**config.mk**
```make
export PLATFORM = ihp-sg13g2
export DESIGN_NAME = pe_tile_scheduler_flat
export DESIGN_NICKNAME = d
export VERILOG_FILES = /design/src/rtl/pe_tile_scheduler_if.sv /design/src/rtl/pe_tile_scheduler.sv /design/src/flat_wrapper.sv
export SDC_FILE = /design/constraint.sdc
export NUM_CORES = 1
export LEC_CHECK = 0
export BUFFER_PORTS_ARGS = -buffer_cell sg13g2_buf_4
export CAP_MARGIN = 15
export CORE_ASPECT_RATIO = 0.75
export CORE_UTILIZATION = 50
export CTS_CLUSTER_DIAMETER = 200
export CTS_CLUSTER_SIZE = 5
export DETAILED_ROUTE_END_ITERATION = 10
export PLACE_DENSITY_LB_ADDON = 0.05
export RECOVER_POWER = 25
export SETUP_SLACK_MARGIN = 0.3
export SYNTH_ARGS = -nofsm -noshare
export SYNTH_HDL_FRONTEND = slang
export SYNTH_SLANG_ARGS = --single-unit
```
**constraint.sdc**
```tcl
create_clock -name clk -period 3.27 [get_ports clk]
set_clock_uncertainty 0.15 [all_clocks]
set_input_delay 0.654 -clock clk [delete_from_list [all_inputs] [get_ports clk]]
set_output_delay 0.654 -clock clk [all_outputs]
set_load 0.005 [all_outputs]
```
**src/rtl/pe_tile_scheduler_if.sv**
```systemverilog
// Bundle between pe_tile_scheduler and its environment (tile buffers, PE, control).
// Optional stall_cnt_o exists only when PE_SCHED_STALL_CNT_EN is defined.
interface pe_tile_scheduler_if #(
    parameter int IDX_W = 9,
    parameter int OD_W  = 8
);
    // Handshake: a tile pair is issued on an edge where tile_ready_i is high and
    // fewer than MAX_INFLIGHT tiles are outstanding. data_valid_o/weight_valid_o
    // then pulse for exactly one cycle alongside the indices. The PE has no ready;
    // flow control is the in-flight count closed by pe_result_valid_i pulses.
    logic             start_i;
    logic [IDX_W-1:0] cfg_tiles_x_i;
    logic [IDX_W-1:0] cfg_tiles_y_i;
    logic [OD_W-1:0]  cfg_num_od_i;
    logic             cfg_size_type_i;
    logic             tile_ready_i;
    logic             pe_result_valid_i;

    logic             data_valid_o;
    logic             weight_valid_o;
    logic [IDX_W-1:0] data_x_index_o;
    logic [IDX_W-1:0] data_y_index_o;
    logic [OD_W-1:0]  weight_od_o;
    logic             weight_size_type_o;
    logic [3:0]       inflight_o;
    logic             busy_o;
    logic             done_o;
    logic             err_o;
    logic [1:0]       dbg_state_o;
`ifdef PE_SCHED_STALL_CNT_EN
    logic [15:0]      stall_cnt_o;
`endif

    modport master (
        output start_i, cfg_tiles_x_i, cfg_tiles_y_i, cfg_num_od_i, cfg_size_type_i,
        output tile_ready_i, pe_result_valid_i,
        input  data_valid_o, weight_valid_o, data_x_index_o, data_y_index_o, weight_od_o,
        input  weight_size_type_o, inflight_o, busy_o, done_o, err_o, dbg_state_o
`ifdef PE_SCHED_STALL_CNT_EN
        , input stall_cnt_o
`endif
    );

    modport slave (
        input  start_i, cfg_tiles_x_i, cfg_tiles_y_i, cfg_num_od_i, cfg_size_type_i,
        input  tile_ready_i, pe_result_valid_i,
        output data_valid_o, weight_valid_o, data_x_index_o, data_y_index_o, weight_od_o,
        output weight_size_type_o, inflight_o, busy_o, done_o, err_o, dbg_state_o
`ifdef PE_SCHED_STALL_CNT_EN
        , output stall_cnt_o
`endif
    );
endinterface

```
**src/rtl/pe_tile_scheduler.sv**
```systemverilog
// Walks (od, y, x) tile positions of a layer and issues them to one Winograd PE,
// bounding outstanding tiles. Optional stall counter: PE_SCHED_STALL_CNT_EN.
module pe_tile_scheduler #(
    parameter int IDX_W        = 9,
    parameter int OD_W         = 8,
    parameter int MAX_INFLIGHT = 4
) (
    input logic                clk,
    input logic                reset,
    pe_tile_scheduler_if.slave bus
);
    typedef enum logic [1:0] {
        S_IDLE  = 2'd0,
        S_ISSUE = 2'd1,
        S_DRAIN = 2'd2,
        S_DONE  = 2'd3
    } state_t;

    localparam logic [3:0] MAX_CNT = 4'(MAX_INFLIGHT);

    state_t           state_q, state_d;
    logic [IDX_W-1:0] cfg_x_q, cfg_y_q, cur_x_q, cur_y_q, x_idx_q, y_idx_q;
    logic [OD_W-1:0]  cfg_od_q, cur_od_q, od_idx_q;
    logic             size_type_q, valid_q, err_q;
    logic [3:0]       inflight_q;
    logic             start_ok, cfg_zero, issue, x_last, y_last, od_last, stray;

    assign start_ok = (state_q == S_IDLE) && bus.start_i;
    assign cfg_zero = (bus.cfg_tiles_x_i == '0) || (bus.cfg_tiles_y_i == '0) ||
                      (bus.cfg_num_od_i == '0);
    assign issue    = (state_q == S_ISSUE) && bus.tile_ready_i && (inflight_q < MAX_CNT);
    assign x_last   = (cur_x_q == cfg_x_q - IDX_W'(1));
    assign y_last   = (cur_y_q == cfg_y_q - IDX_W'(1));
    assign od_last  = (cur_od_q == cfg_od_q - OD_W'(1));
    assign stray    = bus.pe_result_valid_i && (inflight_q == 4'd0);

    // Empty layers go through DRAIN (count is already 0) so done_o lands one
    // cycle later, exactly as it does after the last result of a real layer.
    always_comb begin
        state_d = state_q;
        case (state_q)
            S_IDLE:  if (bus.start_i) state_d = cfg_zero ? S_DRAIN : S_ISSUE;
            S_ISSUE: if (issue && x_last && y_last && od_last) state_d = S_DRAIN;
            S_DRAIN: if (inflight_q == 4'd0) state_d = S_DONE;
            S_DONE:  state_d = S_IDLE;
            default: state_d = S_IDLE;
        endcase
    end

    always_ff @(posedge clk or negedge reset) begin
        if (!reset) state_q <= S_IDLE;
        else        state_q <= state_d;
    end

    // Scan position: x innermost, then y, then od.
    always_ff @(posedge clk or negedge reset) begin
        if (!reset) begin
            cfg_x_q     <= '0;
            cfg_y_q     <= '0;
            cfg_od_q    <= '0;
            size_type_q <= 1'b0;
            cur_x_q     <= '0;
            cur_y_q     <= '0;
            cur_od_q    <= '0;
        end else if (start_ok) begin
            cfg_x_q     <= bus.cfg_tiles_x_i;
            cfg_y_q     <= bus.cfg_tiles_y_i;
            cfg_od_q    <= bus.cfg_num_od_i;
            size_type_q <= bus.cfg_size_type_i;
            cur_x_q     <= '0;
            cur_y_q     <= '0;
            cur_od_q    <= '0;
        end else if (issue) begin
            if (!x_last) begin
                cur_x_q <= cur_x_q + IDX_W'(1);
            end else begin
                cur_x_q <= '0;
                if (!y_last) begin
                    cur_y_q <= cur_y_q + IDX_W'(1);
                end else begin
                    cur_y_q  <= '0;
                    cur_od_q <= cur_od_q + OD_W'(1);
                end
            end
        end
    end

    always_ff @(posedge clk or negedge reset) begin
        if (!reset) begin
            valid_q  <= 1'b0;
            x_idx_q  <= '0;
            y_idx_q  <= '0;
            od_idx_q <= '0;
        end else begin
            valid_q <= issue;
            if (issue) begin
                x_idx_q  <= cur_x_q;
                y_idx_q  <= cur_y_q;
                od_idx_q <= cur_od_q;
            end
        end
    end

    // A result with nothing outstanding is flagged and never underflows the count.
    always_ff @(posedge clk or negedge reset) begin
        if (!reset) begin
            inflight_q <= 4'd0;
            err_q      <= 1'b0;
        end else begin
            if (issue && !bus.pe_result_valid_i)
                inflight_q <= inflight_q + 4'd1;
            else if (!issue && bus.pe_result_valid_i && (inflight_q != 4'd0))
                inflight_q <= inflight_q - 4'd1;
            if (stray) err_q <= 1'b1;
        end
    end

`ifdef PE_SCHED_STALL_CNT_EN
    logic [15:0] stall_cnt_q;

    always_ff @(posedge clk or negedge reset) begin
        if (!reset)
            stall_cnt_q <= 16'd0;
        else if (start_ok)
            stall_cnt_q <= 16'd0;
        else if ((state_q == S_ISSUE) && !issue && (stall_cnt_q != 16'hFFFF))
            stall_cnt_q <= stall_cnt_q + 16'd1;
    end

    assign bus.stall_cnt_o = stall_cnt_q;
`endif

    assign bus.data_valid_o       = valid_q;
    assign bus.weight_valid_o     = valid_q;
    assign bus.data_x_index_o     = x_idx_q;
    assign bus.data_y_index_o     = y_idx_q;
    assign bus.weight_od_o        = od_idx_q;
    assign bus.weight_size_type_o = size_type_q;
    assign bus.inflight_o         = inflight_q;
    assign bus.busy_o             = (state_q != S_IDLE);
    assign bus.done_o             = (state_q == S_DONE);
    assign bus.err_o              = err_q;
    assign bus.dbg_state_o        = state_q;
endmodule

```
**src/flat_wrapper.sv**
```systemverilog
// flat-port wrapper written by rule: the top's interface ports become plain ports
module pe_tile_scheduler_flat 
#(
    parameter int IDX_W        = 9,
    parameter int OD_W         = 8,
    parameter int MAX_INFLIGHT = 4
)
  (clk, reset, bus_start_i, bus_cfg_tiles_x_i, bus_cfg_tiles_y_i, bus_cfg_num_od_i, bus_cfg_size_type_i, bus_tile_ready_i, bus_pe_result_valid_i, bus_data_valid_o, bus_weight_valid_o, bus_data_x_index_o, bus_data_y_index_o, bus_weight_od_o, bus_weight_size_type_o, bus_inflight_o, bus_busy_o, bus_done_o, bus_err_o, bus_dbg_state_o);
  pe_tile_scheduler_if #(.IDX_W(IDX_W), .OD_W(OD_W)) bus_i ();
  input logic clk;
  input logic reset;
  input wire logic [$bits(bus_i.start_i)-1:0] bus_start_i;
  input wire logic [$bits(bus_i.cfg_tiles_x_i)-1:0] bus_cfg_tiles_x_i;
  input wire logic [$bits(bus_i.cfg_tiles_y_i)-1:0] bus_cfg_tiles_y_i;
  input wire logic [$bits(bus_i.cfg_num_od_i)-1:0] bus_cfg_num_od_i;
  input wire logic [$bits(bus_i.cfg_size_type_i)-1:0] bus_cfg_size_type_i;
  input wire logic [$bits(bus_i.tile_ready_i)-1:0] bus_tile_ready_i;
  input wire logic [$bits(bus_i.pe_result_valid_i)-1:0] bus_pe_result_valid_i;
  output wire logic [$bits(bus_i.data_valid_o)-1:0] bus_data_valid_o;
  output wire logic [$bits(bus_i.weight_valid_o)-1:0] bus_weight_valid_o;
  output wire logic [$bits(bus_i.data_x_index_o)-1:0] bus_data_x_index_o;
  output wire logic [$bits(bus_i.data_y_index_o)-1:0] bus_data_y_index_o;
  output wire logic [$bits(bus_i.weight_od_o)-1:0] bus_weight_od_o;
  output wire logic [$bits(bus_i.weight_size_type_o)-1:0] bus_weight_size_type_o;
  output wire logic [$bits(bus_i.inflight_o)-1:0] bus_inflight_o;
  output wire logic [$bits(bus_i.busy_o)-1:0] bus_busy_o;
  output wire logic [$bits(bus_i.done_o)-1:0] bus_done_o;
  output wire logic [$bits(bus_i.err_o)-1:0] bus_err_o;
  output wire logic [$bits(bus_i.dbg_state_o)-1:0] bus_dbg_state_o;
  assign bus_i.start_i = bus_start_i;
  assign bus_i.cfg_tiles_x_i = bus_cfg_tiles_x_i;
  assign bus_i.cfg_tiles_y_i = bus_cfg_tiles_y_i;
  assign bus_i.cfg_num_od_i = bus_cfg_num_od_i;
  assign bus_i.cfg_size_type_i = bus_cfg_size_type_i;
  assign bus_i.tile_ready_i = bus_tile_ready_i;
  assign bus_i.pe_result_valid_i = bus_pe_result_valid_i;
  assign bus_data_valid_o = bus_i.data_valid_o;
  assign bus_weight_valid_o = bus_i.weight_valid_o;
  assign bus_data_x_index_o = bus_i.data_x_index_o;
  assign bus_data_y_index_o = bus_i.data_y_index_o;
  assign bus_weight_od_o = bus_i.weight_od_o;
  assign bus_weight_size_type_o = bus_i.weight_size_type_o;
  assign bus_inflight_o = bus_i.inflight_o;
  assign bus_busy_o = bus_i.busy_o;
  assign bus_done_o = bus_i.done_o;
  assign bus_err_o = bus_i.err_o;
  assign bus_dbg_state_o = bus_i.dbg_state_o;
  pe_tile_scheduler #(.IDX_W(IDX_W), .OD_W(OD_W), .MAX_INFLIGHT(MAX_INFLIGHT)) u_core (.clk(clk), .reset(reset), .bus(bus_i));
endmodule
```
==> impl_metrics.ini <==
[finish]
nets = 605
final_area_um2 = 10310
drive_above_1_share = 0.1569
syn2layout_area_growth_pct = 18.02
diodes = 0
fillCellCount = 831

[worst_setup_path]
worstSetupEndpoint = u_core.cur_od_q[5]
timing.setup.critical_path_class = flop to flop
cp.arrival_ns = 2.15
worstPathRequired_ns = 3.30
r2r_cells = 9
crit_start = u_core.cfg_x_q[1]
r2r-end = u_core.cur_od_q[5]
end_kind = flop
cp-start-kind = flop
r2r_setup_slack_ns = 1.15
crit_fanout = 6
r2r-start = u_core.cfg_x_q[1]

[clock_network]
cts_buffer_depth = 2
root_buffer = buf_8
cts_sinks = 87
clk_latency_ns = 0.30
htree_levels = 4
cts_tree = built
clk_pin_slew_worst_paths_ns = 0.03
cts_made_buffers = 17
cts_hold_buf = 0
cts_resized = 0
cts_setup_buffers = 0

[detailed_routing]
dr_wl_metal3_um = 7664
antenna_left = 0
drtPass1Iterations = 4
routedWlPerCell_um = 28.08
drt-metal2-wl_um = 8243
wl_metal4_um = 379
dr.first_iter.drc_count = 297
vias = 3772
avgViaCountPerCell = 6.503
route.detailed.drc = 0
routed_wl_um = 16290

[yosys]
synth_comb_area_leader = simple AND/OR/NAND/NOR gates
synth.net_count = 519
synthSimpleGateAreaFrac = 0.2238
ys_types = 34
postSynthCellCount = 487
ys.flop_type = dfrbpq_1
ys_seq_area_frac = 0.4878
synth.largest_area_cell = dfrbpq_1
ys.warnings.count = 1
postSynthAreaPerCell_um2 = 17.94
synthTopCellsByArea = dfrbpq_1 49%, mux2_1 11%, nand4_1 3.1%
synth_seq_cells = 87
synth_top_area_frac = 0.4878
synth_mux_area_frac = 0.1165
netlist_area_um2 = 8738
synth_compound_area_frac = 0.07245
yosys.area_share.xor_xnor = 0.03156

[placement]
portBuffers = 69
dp_hpwl_um = 12690
gp_congestion = 0.4915
dpl-instance-area_um2 = 9522

[timing]
drv_slew = 0
final.setup.tns_ns = 0
tightest_slew_ns = 0.3766
fmax_ghz = 0.4716
whs_ns = 0.1342
grt_setup_unrepaired = no
relSlewSlack = 0.8498
final_hold_viol_count = 0
setup_violations = 0
fin_crit_sh = 0.6484
finalCriticalPeriod_ns = 2.120
fanout_violations = 1

[global_route]
grt-ovfl-total = 0
grt_pass1_wl_um = 25980
use_metal3 = 0.1315
grt_start_max_net_pins = 17
metal4_usage = 0
antenna_found_initial = 0
grt-busiest-layer = Metal2
grt_use_metal2 = 0.2008
grt_util_all_layers = 0.08081
grt_pass1_vias = 3894

[run_status]
outcome = finished, violations left
violations = fanout limit

[power_and_ir_drop]
irDropWorstVdd_mv = 8.442
power_density_nw_per_um2 = 335.1
p_total_uw = 3456
p_leak_uw = 0.4728

[run]
cap_violations = 0

[floorplan]
n_tap_cell = 0
ioPinCount = 70
die_w_um = 187.7
start_util = 0.5239
dieHeight_um = 149.5
std_cell_rows = 29
core_um2 = 16680
dieArea_um2 = 28050

[min_path]
min_path_type = flop to flop
how the worst min path moves through the flow:
stage,from,endpoint,slack (ns),cells past startpoint
after floorplan,u_core.bus.data_x_index_o[0],u_core.bus.data_x_index_o[0],0.12,2
after global routing,u_core.bus.err_o,u_core.bus.err_o,0.16,1
after global placement,u_core.bus.err_o,u_core.bus.err_o,0.12,1
after CTS,u_core.bus.err_o,u_core.bus.err_o,0.14,1
after detailed placement,u_core.bus.err_o,u_core.bus.err_o,0.13,1
final,u_core.bus.err_o,u_core.bus.err_o,0.13,1
cells by family (layout without fill, tap and decap cells):
group                     count (synthesis)  count (layout)
AOI/OAI and AO/OA                        60              60
xor gates and xnor gates                 19              19
buffers and inverters                    57             150
DFF                                      87              87
muxes                                    56              56
and+or+nand+nor                         208             208
worst max-delay path, stage by stage (launching register included):
cell	delay (ns)
dfrbpq_1	0.21
nor4_2	0.22
nand2b_2	0.10
nor4_1	0.15
o21ai_1	0.12
a221oi_1	0.36
buf_1	0.20
buf_1	0.17
nand4_1	0.16
mux2_1	0.16
synthesized netlist by cell type, drive strengths merged, types with 5 or more instances:
library cell	instances
a21o	14
a21oi	10
a221oi	6
and2	12
buf	43
dfrbpq	87
inv	14
mux2	56
nand2	31
nand2b	12
nand3	27
nand3b	12
nand4	25
nor2	32
nor2b	12
nor3	16
nor4	16
o21ai	27
or2	5
xnor2	9
xor2	10
state kept, by name (all words and copies together), names as in the netlist:
name,cells
u_core.bus.data_valid_o,1
u_core.bus.data_x_index_o,9
u_core.bus.data_y_index_o,9
u_core.bus.dbg_state_o,2
u_core.bus.err_o,1
u_core.bus.inflight_o,4
u_core.bus.weight_od_o,8
u_core.bus.weight_size_type_o,1
u_core.cfg_od_q,8
u_core.cfg_x_q,9
u_core.cfg_y_q,9
u_core.cur_od_q,8
u_core.cur_x_q,9
u_core.cur_y_q,9
power breakdown:
part           total [uW]  internal, uW  switching (uW)
clock network        1080           740             342
registers            1720          1620             104
logic                 653           328             325
per-stage QoR:
| stage | utilization | cells | setup slack, ns |
|---|---|---|---|
| finish | 0.6183 | 580 | 1.150 |
| global route | 0.6183 | 580 | 1.012 |
| CTS | 0.6187 | 580 | 1.174 |
| detailed placement | 0.5709 | 554 | 1.016 |
| global placement | 0.5709 | 554 | 1.120 |
| floorplan | - | 487 | 1.533 |
area by class of cell:
type | count | area [um^2] | area share
Clock buffer | 17 | 749.3 | 0.07266
Clock inverter | 9 | 48.99 | 0.004750
Inverter | 14 | 78.02 | 0.007565
Multi-Input combinational cell | 343 | 3883 | 0.3765
Sequential cell | 87 | 4262 | 0.4133
Timing Repair Buffer | 110 | 1292 | 0.1253
cell usage in the layout (no fill, tap or decap), types with 2 or more instances in the layout:
cell type | netlist | routed
xnor2_1 | 9 | 9
dfrbpq_1 | 87 | 87
nor2_1 | 31 | 31
nor4_1 | 14 | 14
a221oi_1 | 6 | 6
a22oi_1 | 3 | 3
and2_1 | 12 | 12
buf_1 | 22 | 42
xor2_1 | 10 | 10
buf_4 | 5 | 68
nor3_1 | 16 | 16
or3_1 | 2 | 2
nand3_1 | 27 | 27
a21o_1 | 14 | 14
nand4_1 | 25 | 25
and3_1 | 3 | 3
a21oi_1 | 10 | 10
nand3b_1 | 12 | 12
mux2_1 | 55 | 55
o21ai_1 | 27 | 27
nand2_1 | 31 | 31
nor4_2 | 2 | 2
inv_1 | 13 | 22
buf_16 | 1 | 16
nand2b_1 | 11 | 11
nor2b_1 | 12 | 12
or2_1 | 5 | 5
or4_1 | 3 | 3
routing by layer:
metal,vias up,part of all wire
Metal1,1970,-
Metal2,1718,0.51
Metal3,84,0.47
Metal4,0,0.023
Metal5,-,0
No activity file was read; power rests on OpenSTA's default activity.
